### src/rtl/soc_pkg.sv
// ---------------------------------------------------------------------------
// soc_pkg
// Shared constants and state encodings for the serial program loader.
//   SYNC_BYTE  : frame start marker
//   RAM_ADDR_W : address width of the 8K x 16 program RAM
//   ld_state_t : frame FSM states in uart_loader
//   rx_state_t : bit-level states in uart_rx
// ---------------------------------------------------------------------------
package soc_pkg;

    localparam logic [7:0] SYNC_BYTE  = 8'hA5;
    localparam int         RAM_ADDR_W = 13;

    typedef enum logic [2:0] {
        LD_IDLE,
        LD_LENH,
        LD_LENL,
        LD_DATAH,
        LD_DATAL,
        LD_CSUM,
        LD_DONE,
        LD_ERROR
    } ld_state_t;

    typedef enum logic [1:0] {
        RX_IDLE,
        RX_START,
        RX_DATA,
        RX_STOP
    } rx_state_t;

endpackage

### src/rtl/uart_loader_if.sv
// ---------------------------------------------------------------------------
// uart_loader_if
// RAM write port driven by the loader.
//   we   : write strobe, one cycle per word
//   addr : word address
//   din  : write data
// master = loader side, slave = RAM side.
// ---------------------------------------------------------------------------
interface uart_loader_if #(
    parameter int ADDR_W = soc_pkg::RAM_ADDR_W
);
    logic              we;
    logic [ADDR_W-1:0] addr;
    logic [15:0]       din;

    modport master (output we, addr, din);
    modport slave  (input  we, addr, din);
endinterface

### src/rtl/uart_rx.sv
// ---------------------------------------------------------------------------
// uart_rx
// 8N1 UART receiver: 2-flop synchronizer, start-bit glitch rejection at
// mid-bit, LSB-first data sampling every DIV cycles, stop-bit check.
//   CLK, I_RESET_N : clock, synchronous active-low reset
//   I_RX           : asynchronous serial input, idle high
//   rx_data        : received byte, stable while rx_valid is high
//   rx_valid       : 1-cycle pulse, the cycle after a good stop-bit sample
//   rx_frame_err   : 1-cycle pulse, the cycle after a low stop-bit sample
// ---------------------------------------------------------------------------
module uart_rx
    import soc_pkg::*;
#(
    parameter int DIV = 277
) (
    input  logic       CLK,
    input  logic       I_RESET_N,
    input  logic       I_RX,
    output logic [7:0] rx_data,
    output logic       rx_valid,
    output logic       rx_frame_err
);
    localparam int HALF  = DIV / 2;
    localparam int CNT_W = $clog2(DIV + 1);

    logic             rx_meta, rx_sync, rx_prev;
    rx_state_t        state, state_n;
    logic [CNT_W-1:0] cnt, cnt_n;
    logic [2:0]       bit_idx, bit_idx_n;
    logic [7:0]       shreg, shreg_n;
    logic             valid_n, ferr_n;

    // The shift register is untouched from the last data bit until the next
    // start, so it can be presented directly as the byte.
    assign rx_data = shreg;

    // NOTE: sequential state uses non-blocking assignments only, and the reset
    // is sampled on the clock edge like any other input.
    always_ff @(posedge CLK) begin
        if (!I_RESET_N) begin
            rx_meta      <= 1'b1;
            rx_sync      <= 1'b1;
            rx_prev      <= 1'b1;
            state        <= RX_IDLE;
            cnt          <= '0;
            bit_idx      <= '0;
            shreg        <= '0;
            rx_valid     <= 1'b0;
            rx_frame_err <= 1'b0;
        end else begin
            rx_meta      <= I_RX;
            rx_sync      <= rx_meta;
            rx_prev      <= rx_sync;
            state        <= state_n;
            cnt          <= cnt_n;
            bit_idx      <= bit_idx_n;
            shreg        <= shreg_n;
            rx_valid     <= valid_n;
            rx_frame_err <= ferr_n;
        end
    end

    // NOTE: every signal gets a default before the case so no latch is inferred.
    always_comb begin
        state_n   = state;
        cnt_n     = cnt + 1'b1;
        bit_idx_n = bit_idx;
        shreg_n   = shreg;
        valid_n   = 1'b0;
        ferr_n    = 1'b0;
        case (state)
            RX_IDLE: begin
                cnt_n = '0;
                if (!rx_sync && rx_prev) state_n = RX_START;
            end
            RX_START: begin
                // Mid-start re-sample: a line back high was only a glitch.
                if (cnt == CNT_W'(HALF - 1)) begin
                    cnt_n     = '0;
                    bit_idx_n = '0;
                    state_n   = rx_sync ? RX_IDLE : RX_DATA;
                end
            end
            RX_DATA: begin
                if (cnt == CNT_W'(DIV - 1)) begin
                    cnt_n     = '0;
                    shreg_n   = {rx_sync, shreg[7:1]};
                    bit_idx_n = bit_idx + 1'b1;
                    if (bit_idx == 3'd7) state_n = RX_STOP;
                end
            end
            RX_STOP: begin
                if (cnt == CNT_W'(DIV - 1)) begin
                    cnt_n   = '0;
                    state_n = RX_IDLE;
                    valid_n = rx_sync;
                    ferr_n  = !rx_sync;
                end
            end
            default: state_n = RX_IDLE;
        endcase
    end

endmodule

### src/rtl/uart_loader.sv
// ---------------------------------------------------------------------------
// uart_loader
// Receives a framed program image (A5, LEN_H, LEN_L, 2N data bytes, CSUM)
// over UART, writes it word by word into the program RAM, and holds the
// core in reset until an image with a matching checksum has been loaded.
//   CLK, I_RESET_N : clock, synchronous active-low reset
//   I_RX           : serial input, idle high
//   ram            : RAM write port (we/addr/din)
//   O_CORE_RESET   : active-high core reset, released after a good load
//   O_BUSY         : high while a frame is being received
//   O_ERR          : sticky error, cleared by the next sync byte
// ---------------------------------------------------------------------------
module uart_loader
    import soc_pkg::*;
#(
    parameter int CLK_HZ = 32000000,
    parameter int BAUD   = 115200,
    parameter int ADDR_W = RAM_ADDR_W
) (
    input  logic         CLK,
    input  logic         I_RESET_N,
    input  logic         I_RX,
    uart_loader_if.master ram,
    output logic         O_CORE_RESET,
    output logic         O_BUSY,
    output logic         O_ERR
);
    localparam int          DIV       = CLK_HZ / BAUD;
    localparam logic [16:0] MAX_WORDS = 17'(1) << ADDR_W;

    logic [7:0] rx_data;
    logic       rx_valid, rx_frame_err;

    uart_rx #(.DIV(DIV)) u_rx (
        .CLK          (CLK),
        .I_RESET_N    (I_RESET_N),
        .I_RX         (I_RX),
        .rx_data      (rx_data),
        .rx_valid     (rx_valid),
        .rx_frame_err (rx_frame_err)
    );

    ld_state_t         state, state_n;
    logic              we_q, we_n;
    logic [ADDR_W-1:0] addr_q, addr_n;
    logic [15:0]       din_q, din_n;
    logic [15:0]       remaining, remaining_n;
    logic [7:0]        len_hi, len_hi_n;
    logic [7:0]        hi_byte, hi_byte_n;
    logic [7:0]        csum, csum_n;
    logic              core_reset_n, busy_n, err_n;
    logic [15:0]       len_word;
    logic              in_frame;

    assign len_word = {len_hi, rx_data};
    assign in_frame = (state inside {LD_LENH, LD_LENL, LD_DATAH, LD_DATAL, LD_CSUM});

    assign ram.we   = we_q;
    assign ram.addr = addr_q;
    assign ram.din  = din_q;

    always_ff @(posedge CLK) begin
        if (!I_RESET_N) begin
            state        <= LD_IDLE;
            we_q         <= 1'b0;
            addr_q       <= '0;
            din_q        <= '0;
            remaining    <= '0;
            len_hi       <= '0;
            hi_byte      <= '0;
            csum         <= '0;
            O_CORE_RESET <= 1'b1;
            O_BUSY       <= 1'b0;
            O_ERR        <= 1'b0;
        end else begin
            state        <= state_n;
            we_q         <= we_n;
            addr_q       <= addr_n;
            din_q        <= din_n;
            remaining    <= remaining_n;
            len_hi       <= len_hi_n;
            hi_byte      <= hi_byte_n;
            csum         <= csum_n;
            O_CORE_RESET <= core_reset_n;
            O_BUSY       <= busy_n;
            O_ERR        <= err_n;
        end
    end

    always_comb begin
        state_n      = state;
        we_n         = 1'b0;
        // Address advances the cycle after each write strobe.
        addr_n       = we_q ? addr_q + 1'b1 : addr_q;
        din_n        = din_q;
        remaining_n  = remaining;
        len_hi_n     = len_hi;
        hi_byte_n    = hi_byte;
        csum_n       = csum;
        core_reset_n = O_CORE_RESET;
        busy_n       = O_BUSY;
        err_n        = O_ERR;

        if (rx_frame_err && in_frame) begin
            state_n = LD_ERROR;
            err_n   = 1'b1;
            busy_n  = 1'b0;
        end else if (rx_valid) begin
            case (state)
                LD_LENH: begin
                    len_hi_n = rx_data;
                    state_n  = LD_LENL;
                end
                LD_LENL: begin
                    if (len_word == 16'd0) begin
                        state_n = LD_CSUM;
                    end else if ({1'b0, len_word} > MAX_WORDS) begin
                        state_n = LD_ERROR;
                        err_n   = 1'b1;
                        busy_n  = 1'b0;
                    end else begin
                        remaining_n = len_word;
                        state_n     = LD_DATAH;
                    end
                end
                LD_DATAH: begin
                    hi_byte_n = rx_data;
                    csum_n    = csum + rx_data;
                    state_n   = LD_DATAL;
                end
                LD_DATAL: begin
                    we_n        = 1'b1;
                    din_n       = {hi_byte, rx_data};
                    csum_n      = csum + rx_data;
                    remaining_n = remaining - 1'b1;
                    state_n     = (remaining == 16'd1) ? LD_CSUM : LD_DATAH;
                end
                LD_CSUM: begin
                    busy_n = 1'b0;
                    if (rx_data == csum) begin
                        state_n      = LD_DONE;
                        core_reset_n = 1'b0;
                    end else begin
                        state_n = LD_ERROR;
                        err_n   = 1'b1;
                    end
                end
                default: begin
                    // IDLE, DONE and ERROR all wait for a fresh sync byte.
                    if (rx_data == SYNC_BYTE) begin
                        state_n      = LD_LENH;
                        core_reset_n = 1'b1;
                        busy_n       = 1'b1;
                        err_n        = 1'b0;
                        addr_n       = '0;
                        csum_n       = '0;
                    end
                end
            endcase
        end
    end

endmodule

### src/flat_wrapper.sv
// flat-port wrapper written by rule: the top's interface ports become plain ports
module uart_loader_flat import soc_pkg::*;
#(
    parameter int CLK_HZ = 32000000,
    parameter int BAUD   = 115200,
    parameter int ADDR_W = RAM_ADDR_W
)
  (CLK, I_RESET_N, I_RX, O_CORE_RESET, O_BUSY, O_ERR, ram_we, ram_addr, ram_din);
  uart_loader_if #(.ADDR_W(ADDR_W)) ram_i ();
  input  logic CLK;
  input  logic I_RESET_N;
  input  logic I_RX;
  output logic O_CORE_RESET;
  output logic O_BUSY;
  output logic O_ERR;
  output wire logic [$bits(ram_i.we)-1:0] ram_we;
  output wire logic [$bits(ram_i.addr)-1:0] ram_addr;
  output wire logic [$bits(ram_i.din)-1:0] ram_din;
  assign ram_we = ram_i.we;
  assign ram_addr = ram_i.addr;
  assign ram_din = ram_i.din;
  uart_loader #(.CLK_HZ(CLK_HZ), .BAUD(BAUD), .ADDR_W(ADDR_W)) u_core (.CLK(CLK), .I_RESET_N(I_RESET_N), .I_RX(I_RX), .ram(ram_i), .O_CORE_RESET(O_CORE_RESET), .O_BUSY(O_BUSY), .O_ERR(O_ERR));
endmodule
### config.mk
export PLATFORM = ihp-sg13g2
export DESIGN_NAME = uart_loader_flat
export DESIGN_NICKNAME = d
export VERILOG_FILES = /design/src/rtl/soc_pkg.sv /design/src/rtl/uart_loader_if.sv /design/src/rtl/uart_rx.sv /design/src/rtl/uart_loader.sv /design/src/flat_wrapper.sv
export SDC_FILE = /design/constraint.sdc
export NUM_CORES = 1
export LEC_CHECK = 0
export BUFFER_PORTS_ARGS = -buffer_cell sg13g2_buf_2
export CORE_ASPECT_RATIO = 1.1
export CORE_MARGIN = 20
export CORE_UTILIZATION = 35
export DETAILED_ROUTE_END_ITERATION = 8
export GPL_TIMING_DRIVEN = 0
export PLACE_DENSITY = 0.52
export SETUP_SLACK_MARGIN = 0.05
export SLEW_MARGIN = 20
export SYNTH_ARGS = -nofsm -noshare
export SYNTH_HDL_FRONTEND = slang
export SYNTH_SLANG_ARGS = --single-unit
### constraint.sdc
create_clock -name CLK -period 1.4 [get_ports CLK]
set_clock_uncertainty 0.1 [all_clocks]
set_input_delay 0.07 -clock CLK [delete_from_list [all_inputs] [get_ports CLK]]
set_output_delay 0.07 -clock CLK [all_outputs]
set_load 0.005 [all_outputs]
# ---- After elaboration in Yosys (flattened, before gate mapping)
# Cells that the tools add are included.
dict set report op_classes {
  add_sub_neg 5
  n_lt_le_gt_ge 1
  eq_ne 27
  n_mux 45
  n_bitwise 6
  reduce_logical 35
}
# operator n
set ops {}
lappend ops {{two-way mux 13 bit} 5}
lappend ops {{two-way mux 16 bit} 2}
lappend ops {{case mux 16 bit (2 select lines)} 1}
lappend ops {{case mux 9 bit (3 select lines)} 1}
lappend ops {{two-way mux 3 bit} 8}
lappend ops {{AND reduction 5 bit} 4}
lappend ops {{two-way mux 9 bit} 2}
lappend ops {{inequality test 2 bit (second input constant)} 9}
lappend ops {{equality test 16 x 1 -> 1 bit (second input constant)} 1}
lappend ops {{greater-than comparator 16 x 14 -> 1 bit (second input constant)} 1}
lappend ops {{logical NOT 16 bit} 1}
lappend ops {{case mux 8 bit (2 select lines)} 1}
lappend ops {{subtractor 16 x 1 -> 16 bit (second input constant)} 1}
lappend ops {{case mux 3 bit (5 select lines)} 1}
lappend ops {{AND reduction 3 bit} 5}
lappend ops {{adder 13 x 1 -> 13 bit (second input constant)} 1}
lappend ops {{two-way mux 1 bit} 12}
lappend ops {{two-way mux 2 bit} 6}
lappend ops {{nonzero test 2 bit} 5}
lappend ops {{adder 9 x 1 -> 9 bit (second input constant)} 1}
lappend ops {{equality test 3 bit (second input constant)} 3}
lappend ops {{equality test 9 x 8 -> 1 bit (second input constant)} 1}
lappend ops {{equality test 9 bit (second input constant)} 1}
lappend ops {{inequality test 3 bit (second input constant)} 3}
lappend ops {{other kinds (29)} 43}
dict set report totals {
  regBits 103
  input_bits 3
  wordCells 139
}

# ---- Longest topological paths before layout
# Gate-level depths: netlist of run 1.
dict set report depth {
  depth_word 6
  mapped_depth 10
  ltp_nobuf 7
}

# ---- By module
# From an unflattened synthesis of run 1, not the netlist that was laid out.
dict set report hier_totals {
  cells_unflattened 685
  hier_area_um2 10548.5
}
# mod instances cells_each area_per_inst_um2
set modules_own_cells {}
lappend modules_own_cells {uart_loader 1 552 8153.5}
lappend modules_own_cells {uart_rx 1 133 2395.0}

# ---- Least setup slack after synthesis of run 1
# Ideal clock, no wire load.
dict set report synth_timing {
  path_type {register to register}
  from {register u_core.u_rx.shreg[1], in the netlist u_core.u_rx.rx_data[1]}
  to {register u_core.remaining[9]}
  t_arrival_ns 1.320
  t_required_ns 1.169
  slack_ns -0.151
  stages_incl_launch_ff 11
  n_path_buf 3
  synth_period_minus_slack_ns 1.551
  cell_sequence {dfrbpq_1 -> buf_16 -> nor4_2 -> nand4_1 -> xor2_1 -> a21oi_2 -> or3_1 -> buf_8 -> buf_16 -> o21ai_1 -> a21oi_2}
}
dict set report synth_via {
  elab_chain_cells 3
}
# item line
set synth_lines {}
lappend synth_lines {{start, declared} uart_rx.sv:30} ;# logic [7:0] shreg, shreg_n;
lappend synth_lines {{start signal, assigned} uart_rx.sv:57} ;# shreg <= shreg_n;
lappend synth_lines {{greater-than comparator 16 x 14 -> 1 bit or logical NOT 16 bit (tied branches)} {uart_loader.sv:117, uart_loader.sv:115}}
lappend synth_lines {{inequality test 2 bit (no line)} -}
lappend synth_lines {{AND reduction 5 bit (no line) (*)} -}
lappend synth_lines {{end signal, assigned} uart_loader.sv:80} ;# remaining <= remaining_n;
lappend synth_lines {{end, declared} uart_loader.sv:47} ;# logic [15:0] remaining, remaining_n;
# Every way passes the cells marked *; elsewhere a longest branch is shown, timed or not.
# A chain may end at the register's enable or synchronous reset.

# ---- Worst setup path in the final report of run 1
dict set report layout_timing {
  from {register u_core.u_rx.shreg[2], in the netlist u_core.u_rx.rx_data[2]}
  to {register u_core.remaining[4]}
}
# The elaborated chain is that of the path after synthesis.

==> flow_summary.ini, run 1 <==
[synthesis]
yosysSeqAreaShare = 0.4822
synth.avg_cell_area_um2 = 15.93
synth.cell_area_um2 = 10460
synthDistinctLibCells = 35
synthCells = 657
synth-seq-cells = 103
yosys_warnings = 1

[pwr]
power.density_nw_per_um2 = 472.1
p_int_w = 0.005730
power.switching_w = 0.0009812
p_total_w = 0.006712
pwr-share-comb = 0.015
vdd.ir_drop.worst_uv = 7967
p_seq_frac = 0.593
power_leakage_nw = 1022
p_sw_frac = 0.1462
power.share.clock = 0.392

[sta]
fin_crit_sh = 1.134
hold_viol = 0
relSlewSlack = 0.8723
slew_violations = 0
fmax_mhz = 629.9
setup_viol = 31
finalCriticalPeriod_ns = 1.588
setup_ws_ns = -0.1876
drv_fanout = 1
worst_pin_slew_ns = 0.3202
rsz0062_at_grt = true

[layout]
nets = 947
fill_cells = 1750
syn_to_final_growth_pct = 35.88
layout-drive-gt1-share = 0.1935
fin_util = 0.4861
final_cells = 951
n_antenna_cell = 0

[global_routing]
grt_pass1_vias = 5331
antenna_found_initial = 0
grt_pass1_wl_um = 35540
grt_usage = 0.06833
grt_max_degree = 17
gr-total-overflow = 0

[place]
dpl_worst_slack_ns = -0.6060
port_buffers = 35
gp_congestion = 0.5039
hpwl_um = 16530
numPlacedInstances = 828

[cts]
clk_pin_slew_ns = 0.03
htreeDepth = 4
cts_root_buffer = buf_8
cts.sinks = 103
cts_tree = done
cts_buffers = 17
insertion_delay_ns = 0.30
clk_path_buf_depth = 2

[drt]
drt_pass1_iterations = 4
via_per_inst = 5.617
wire_per_inst_um = 24.24
routed_wirelength_um = 23050
final_antenna_net_count = 0
drc = 0
drtIter0Drc = 252
num_vias = 5342

[die]
rows = 47
die_area_um2 = 45340
tap_cells = 0
die_y_um = 221.3
core_area_um2 = 29250
ios = 36
start_util = 0.3577
die_width_um = 204.9

[run]
cap_viol_max_count = 0

[min_path]
hp-class = in2reg

[status]
status = complete, but fails checks
failed_checks = max-fanout violations, negative setup slack

[setup_path]
crit_path_start_kind = register
cp.required_ns = 1.47
cp-end-kind = register
cp_max_fo = 8
critPathKind = reg2reg
cp.arrival_ns = 1.66
==> layer usage <==
metal	vias to the layer above	routed length (um)	track usage	share of wire
Metal5	-	0	0	0
Metal2	2421	12800	0.1811	0.56
Metal3	146	9356	0.1016	0.41
Metal4	0	900	0	0.039
Metal1	2775	-	-	-
==> flip-flops by register name, indices dropped and copies added (netlist names), 2 cells and up <==
register             cells
u_core.state             3
u_core.csum              8
u_core.ram.addr         13
u_core.len_hi            8
u_core.u_rx.cnt          9
u_core.u_rx.bit_idx      3
u_core.hi_byte           8
u_core.remaining        16
u_core.ram.din          16
u_core.u_rx.state        2
u_core.u_rx.rx_data      8
==> power groups by stage <==
| stage | combinational, W | clock [W] | sequential, W |
|---|---|---|---|
| finish | 0.000101 | 0.00263 | 0.00398 |
| detailed placement | 0.0000877 | 0 | 0.00401 |
| floorplan | 0.0000555 | 0 | 0.00401 |
| global route | 0.000116 | 0.00279 | 0.00398 |
| CTS | 0.0000946 | 0.00269 | 0.00398 |
| global placement | 0.0000759 | 0 | 0.00401 |
==> placed cells by master, fill, tap and decap left out, types with 20 or more instances in the layout <==
master	netlist	layout
buf_2	14	57
and2_1	32	30
buf_16	2	28
dfrbpq_1	103	85
buf_1	31	119
mux2_1	29	29
a21oi_1	54	49
nand2_1	72	61
nor2_1	79	72
o21ai_1	50	50
nand2b_1	27	27
buf_8	1	20
tiehi	1	103
xnor2_1	20	20
inv_1	18	25
==> worst paths after layout <==
| path | end | cells past startpoint | start | slack (ns) |
|---|---|---|---|---|
| worst max-delay path | u_core.remaining[4] | 11 | u_core.u_rx.rx_data[2] | -0.19 |
| worst min-delay path | u_core.ram.din[8] | 3 | I_RESET_N | 0.02 |
| worst max register to register | u_core.remaining[4] | 11 | u_core.u_rx.rx_data[2] | -0.19 |
| worst min register to register | u_core.u_rx.rx_sync | 1 | u_core.u_rx.rx_meta | 0.18 |
==> worst max-delay path, cell delays in order (launching register included) <==
cell and delay (ns):
dfrbpq_2 0.20, nor4_2 0.17, nand4_1 0.13, buf_2 0.11
xor2_1 0.10, a21oi_2 0.08, or3_1 0.16, buf_8 0.09
buf_16 0.07, buf_16 0.07, o21ai_1 0.11, a21oi_2 0.07
==> synth_stat cells <==
cell      count  share of area
a21o_1        7         0.0085
a21oi_1      54          0.047
a21oi_2      10          0.014
a221oi_1      4         0.0055
a22oi_1      10          0.010
and2_1       32          0.028
and3_1        4         0.0049
and4_1        2         0.0028
buf_1        31          0.022
buf_16        2         0.0087
buf_2        14          0.012
buf_4         2         0.0028
buf_8         1         0.0023
dfrbpq_1    103           0.48
inv_1        18         0.0094
inv_2         1        0.00069
mux2_1       29          0.050
nand2_1      72          0.050
nand2_2       1         0.0010
nand2b_1     27          0.023
nand3_1      16          0.014
nand3b_1      5         0.0061
nand4_1       9         0.0094
nor2_1       79          0.055
nor2b_1       5         0.0043
nor3_1       14          0.012
nor3_2        3         0.0047
nor4_1        6         0.0062
nor4_2        3         0.0062
o21ai_1      50          0.043
or2_1         9         0.0078
or3_1         1         0.0012
tiehi         1        0.00069
xnor2_1      20          0.028
xor2_1       12          0.017
==> final cells by class <==
cell class / count / area (um2) / area share
buffer: 44 / 635.0 / 0.04467
clock buffer: 17 / 749.3 / 0.05271
clock inverter: 9 / 48.99 / 0.003446
inverter: 19 / 108.9 / 0.007657
multi-input combinational: 484 / 4977 / 0.3501
sequential: 103 / 5079 / 0.3572
tie: 103 / 747.5 / 0.05258
timing repair buffer: 172 / 1872 / 0.1317
==> cell families after synthesis <==
family | Yosys count | share of synthesized area
flops | 103 | 0.4822
simple gates | 288 | 0.2365
buf+inv | 69 | 0.05740
mux | 29 | 0.05029
xor+xnor | 32 | 0.04439
compound gates | 135 | 0.1285
other cells | 1 | 0.0006936
==> per-stage QoR <==
step                      hold slack (ns)  setup TNS (ns)  instance area, um2
after floorplan                   0.06675          -1.056               11220
after global placement             0.1423          -12.11               11540
after detailed placement           0.1409          -26.70               11780
after CTS                        0.004523          -3.558               13720
after global routing              0.01671          -6.950               14220
final                             0.01999          -3.528               14220
==> timing repair <==
item / in CTS / in global routing
gates resized for setup: 101 / 48
endpoints found under the hold margin: 3 / 0
setup buffers: 85 / 37
pin swaps: 37 / 45
hold buffers: 2 / 0
endpoints found under the setup margin: 86 / 76
No activity file was read; power rests on OpenSTA's default activity.
==> run 2: changes to the inputs <==
--- a/config.mk
+++ b/config.mk
@@ -13,6 +13,7 @@
 export GPL_TIMING_DRIVEN = 0
 export PLACE_DENSITY = 0.52
 export SETUP_SLACK_MARGIN = 0.05
+export SKIP_CTS_REPAIR_TIMING = 1
 export SLEW_MARGIN = 20
 export SYNTH_ARGS = -nofsm -noshare
 export SYNTH_HDL_FRONTEND = slang
==> flow_summary.ini, run 2 (synthesized netlist as in run 1, its figures left out) <==
[drt]
drt_pass1_iterations = 4
routed_wirelength_um = 22970
wl_metal2_um = 13110
wire_per_inst_um = 24.38
wl_metal3_um = 9388
top_layer = Metal4
drc = 0
wl_metal4_um = 464
drtIter0Drc = 264
final_antenna_net_count = 0
via_per_inst = 5.668
num_vias = 5339

[pwr]
vdd.ir_drop.worst_uv = 8233
power.density_nw_per_um2 = 471.1
power_leakage_nw = 1012
p_total_w = 0.006718

[sta]
finalCriticalPeriod_ns = 1.655
fin_crit_sh = 1.182
fmax_mhz = 604.3
setup_viol = 32
worst_pin_slew_ns = 0.3590
setup_tns_ns = -4.525
slew_violations = 0
setup_ws_ns = -0.2547
rsz0062_at_grt = true
hold_viol = 0
drv_fanout = 1
relSlewSlack = 0.8568

[die]
rows = 47
die_area_um2 = 45340
ios = 36
start_util = 0.3577
die_width_um = 204.9
tap_cells = 0
die_y_um = 221.3
core_area_um2 = 29250

[place]
numPlacedInstances = 828
hpwl_um = 16530
port_buffers = 35
gp_congestion = 0.5039
postPlaceCellArea_um2 = 11780

[cts]
insertion_delay_ns = 0.30
clk_path_buf_depth = 2
clk_pin_slew_ns = 0.03
htreeDepth = 4
cts_tree = done
cts.sinks = 103
cts_root_buffer = buf_8
cts_buffers = 17

[setup_path]
worstSetupStartpoint = u_core.len_hi[0]
crit_path_start_kind = register
cp.arrival_ns = 1.72
crit_path_cell_trace = nor4_2 > nand4_1 > buf_2 > xor2_1 > a21oi_2 > or3_1 > buf_8 > buf_16 > buf_16 > o21ai_1 > a21oi_2
cp-end-kind = register
critPathKind = reg2reg
cp_slowest_cell = dfrbpq_1
cp.required_ns = 1.47
cp_max_fo = 8
critPathMaxStageDelay_ns = 0.21
r2r_start = u_core.len_hi[0]

[layout]
regArea_um2 = 5077
final_cells = 942
layout-drive-gt1-share = 0.2240
layout_commonest_cell = buf_1
syn_to_final_growth_pct = 36.29
design_area_um2 = 14260
n_antenna_cell = 0
nets = 938
fill_cells = 1778
final_cell_mix = 106 x buf_1, 103 x tiehi, 86 x dfrbpq_1
fin_util = 0.4876
multi_input_area_um2 = 5075

[status]
failed_checks = max-fanout violations, negative setup slack
status = complete, but fails checks

[min_path]
hp-start = I_RESET_N
hp-class = in2reg

[global_routing]
antenna_found_initial = 0
grt_max_degree = 17
grt_pass1_vias = 5063
grt_usage = 0.06442
gr-total-overflow = 0
grt_pass1_wl_um = 33440

[run]
cap_viol_max_count = 0
## run 2: cell types whose count changed in the layout (fill, tap and decap cells not counted), sizes merged
cell,previous run,this run
buf,231,222
## run 2: metal layers
layer,track usage,up-vias
Metal5,0,-
Metal4,0,0
Metal3,0.09869,116
Metal2,0.1670,2468
Metal1,-,2755
## run 2: layout make-up
type                       count  area share
clock inverter                 9    0.003435
tie                          103     0.05242
buffer                        40     0.04186
sequential                   103      0.3560
clock buffer                  17     0.05254
inverter                      19    0.007761
timing repair buffer         167      0.1302
multi-input combinational    484      0.3559
## run 2: power by group
part           internal [W]  switching [W]
clock network       0.00173       0.000896
registers           0.00398     0.00000300
logic             0.0000276      0.0000820
## run 2: metrics by stage
| stage | setup slack [ns] | hold slack [ns] |
|---|---|---|
| 2_1_floorplan | -0.1035 | 0.06675 |
| 3_3_place_gp | -0.2926 | 0.1423 |
| 3_5_place_dp | -0.6060 | 0.1409 |
| 4_1_cts | -0.5990 | -0.1820 |
| 5_1_grt | -0.3254 | 0.01259 |
| 6_report | -0.2547 | 0.01671 |
## run 2: worst paths after layout
kind | endpoint | slack (ns) | depth (start not counted)
worst max-delay path | u_core.remaining[4] | -0.25 | 11
worst min-delay path | u_core.hi_byte[1] | 0.02 | 4
worst max register to register | u_core.remaining[4] | -0.25 | 11
worst min register to register | u_core.u_rx.rx_sync | 0.18 | 1
## run 2: worst max-delay path, delay by kind of cell, from the launching register on
| family | cells | cell delay, ns |
|---|---|---|
| buffers and inverters | 4 | 0.34 |
| XOR/XNOR | 1 | 0.10 |
| flip-flops | 1 | 0.21 |
| AO/OA/AOI/OAI | 3 | 0.28 |
| AND/OR/NAND/NOR | 3 | 0.48 |
==> run 3: changes to the inputs <==
--- a/config.mk
+++ b/config.mk
@@ -8,12 +8,13 @@
 export BUFFER_PORTS_ARGS = -buffer_cell sg13g2_buf_2
 export CORE_ASPECT_RATIO = 1.1
 export CORE_MARGIN = 20
-export CORE_UTILIZATION = 35
+export CORE_UTILIZATION = 55
 export DETAILED_ROUTE_END_ITERATION = 8
 export GPL_TIMING_DRIVEN = 0
-export PLACE_DENSITY = 0.52
+export PLACE_DENSITY = 0.76
 export SETUP_SLACK_MARGIN = 0.05
 export SKIP_CTS_REPAIR_TIMING = 1
+export SKIP_LAST_GASP = 1
 export SLEW_MARGIN = 20
 export SYNTH_ARGS = -nofsm -noshare
 export SYNTH_HDL_FRONTEND = slang
==> flow_summary.ini, run 3 (synthesized netlist as in run 1, its figures left out) <==
[pwr]
power_leakage_nw = 384.4
power.density_nw_per_um2 = 480.8
vdd.ir_drop.worst_uv = 5452

[cts]
insertion_delay_ns = 0.30
htreeDepth = 4
cts.sinks = 103
cts_tree = done
cts_buffers = 17
cts_root_buffer = buf_8
clk_pin_slew_ns = 0.03
clk_path_buf_depth = 2

[drt]
wire_per_inst_um = 23.69
routed_wirelength_um = 22250
via_per_inst = 5.871
num_vias = 5513
final_antenna_net_count = 0
drt_pass1_iterations = 5
drc = 0
drtIter0Drc = 423

[die]
tap_cells = 0
start_util = 0.5709
die_width_um = 171.5
die_area_um2 = 31670
rows = 37
core_area_um2 = 18330
ios = 36
die_y_um = 184.7

[run]
cap_viol_max_count = 0

[global_routing]
grt_max_degree = 17
gr-total-overflow = 0
grt_pass1_vias = 4922
grt_pass1_wl_um = 30600
grt_usage = 0.08373
antenna_found_initial = 0

[layout]
final_cell_mix = 111 x buf_1, 103 x tiehi, 86 x dfrbpq_1
nets = 935
n_antenna_cell = 0
design_area_um2 = 13930
layout-drive-gt1-share = 0.2034
syn_to_final_growth_pct = 33.17
layout_commonest_cell = buf_1
fin_util = 0.7603

[sta]
finalCriticalPeriod_ns = 1.657
hold_viol = 0
slew_violations = 0
fmax_mhz = 603.5
setup_ws_ns = -0.2569
relSlewSlack = 0.9049
drv_fanout = 1
rsz0062_at_grt = true
setup_viol = 48
worst_pin_slew_ns = 0.2384
fin_crit_sh = 1.184
setup_tns_ns = -5.488

[place]
gp_congestion = 0.4858
postPlaceCellArea_um2 = 11780
port_buffers = 35
dpl_worst_slack_ns = -0.5881
hpwl_um = 15030

[status]
status = complete, but fails checks
failed_checks = max-fanout violations, negative setup slack

[setup_path]
cp_max_fo = 8
crit_path_cell_trace = nor4_2 > nand4_1 > xor2_1 > a21oi_2 > or3_1 > buf_8 > buf_16 > buf_16 > o21ai_1 > a21oi_2
cp.arrival_ns = 1.73
crit_path_start_kind = register
cp.required_ns = 1.47
cp_slowest_cell = dfrbpq_1
ff2ff_setup_slack_ns = -0.26
r2r_start = u_core.u_rx.rx_data[6]
worstSetupStartpoint = u_core.u_rx.rx_data[6]
cp-end-kind = register
critPathKind = reg2reg
critPathMaxStageDelay_ns = 0.24

[min_path]
hp-class = reg2reg
hp-start = u_core.u_rx.rx_meta
==> run 3: cell types whose count changed in the layout (fill, tap and decap cells not counted), sizes merged <==
cell	delta
buf	-3
==> run 3: report_power, final <==
part / internal, W / total [W] / switching (W)
registers: 0.00398 / 0.00398 / 0.00000305
logic: 0.0000284 / 0.000107 / 0.0000787
clock network: 0.00173 / 0.00261 / 0.000882
==> run 3: per-layer routing <==
layer	routed length (um)	part of all wire	GRT usage
Metal5	23	0.0010	0
Metal4	1507	0.068	0.001436
Metal3	8498	0.38	0.1208
Metal2	12220	0.55	0.2244
==> run 3: final timing paths <==
check                             end  cells after the start
hold reg to reg   u_core.u_rx.rx_sync                      1
setup / recovery  u_core.remaining[5]                     10
hold / removal    u_core.u_rx.rx_sync                      1
setup reg to reg  u_core.remaining[5]                     10
==> run 3: metrics by stage <==
stage	power, W	hold slack [ns]	cells
final	0.006700	0.1771	939
after floorplan	0.004070	0.06675	759
after global placement	0.004087	0.1374	794
after global routing	0.006842	0.1772	939
after CTS	0.006692	-0.1869	854
after detailed placement	0.004094	0.1387	828
==> run 3: layout make-up <==
| type | count | area [um2] |
|---|---|---|
| clock buffer | 17 | 749.3 |
| fill | 733 | 4393 |
| inverter | 19 | 112.5 |
| tie | 103 | 747.5 |
| clock inverter | 9 | 48.99 |
| sequential | 103 | 5077 |
| timing repair buffer | 164 | 1622 |
| multi-input combinational | 484 | 5022 |
| buffer | 40 | 555.2 |
==> run 3: critical path: cells and delay by family (launching register included) <==
| kind | cells | cell delay (ns) |
|---|---|---|
| compound gates | 3 | 0.30 |
| buf+inv | 3 | 0.23 |
| simple gates | 3 | 0.52 |
| flops | 1 | 0.24 |
| xor+xnor | 1 | 0.13 |
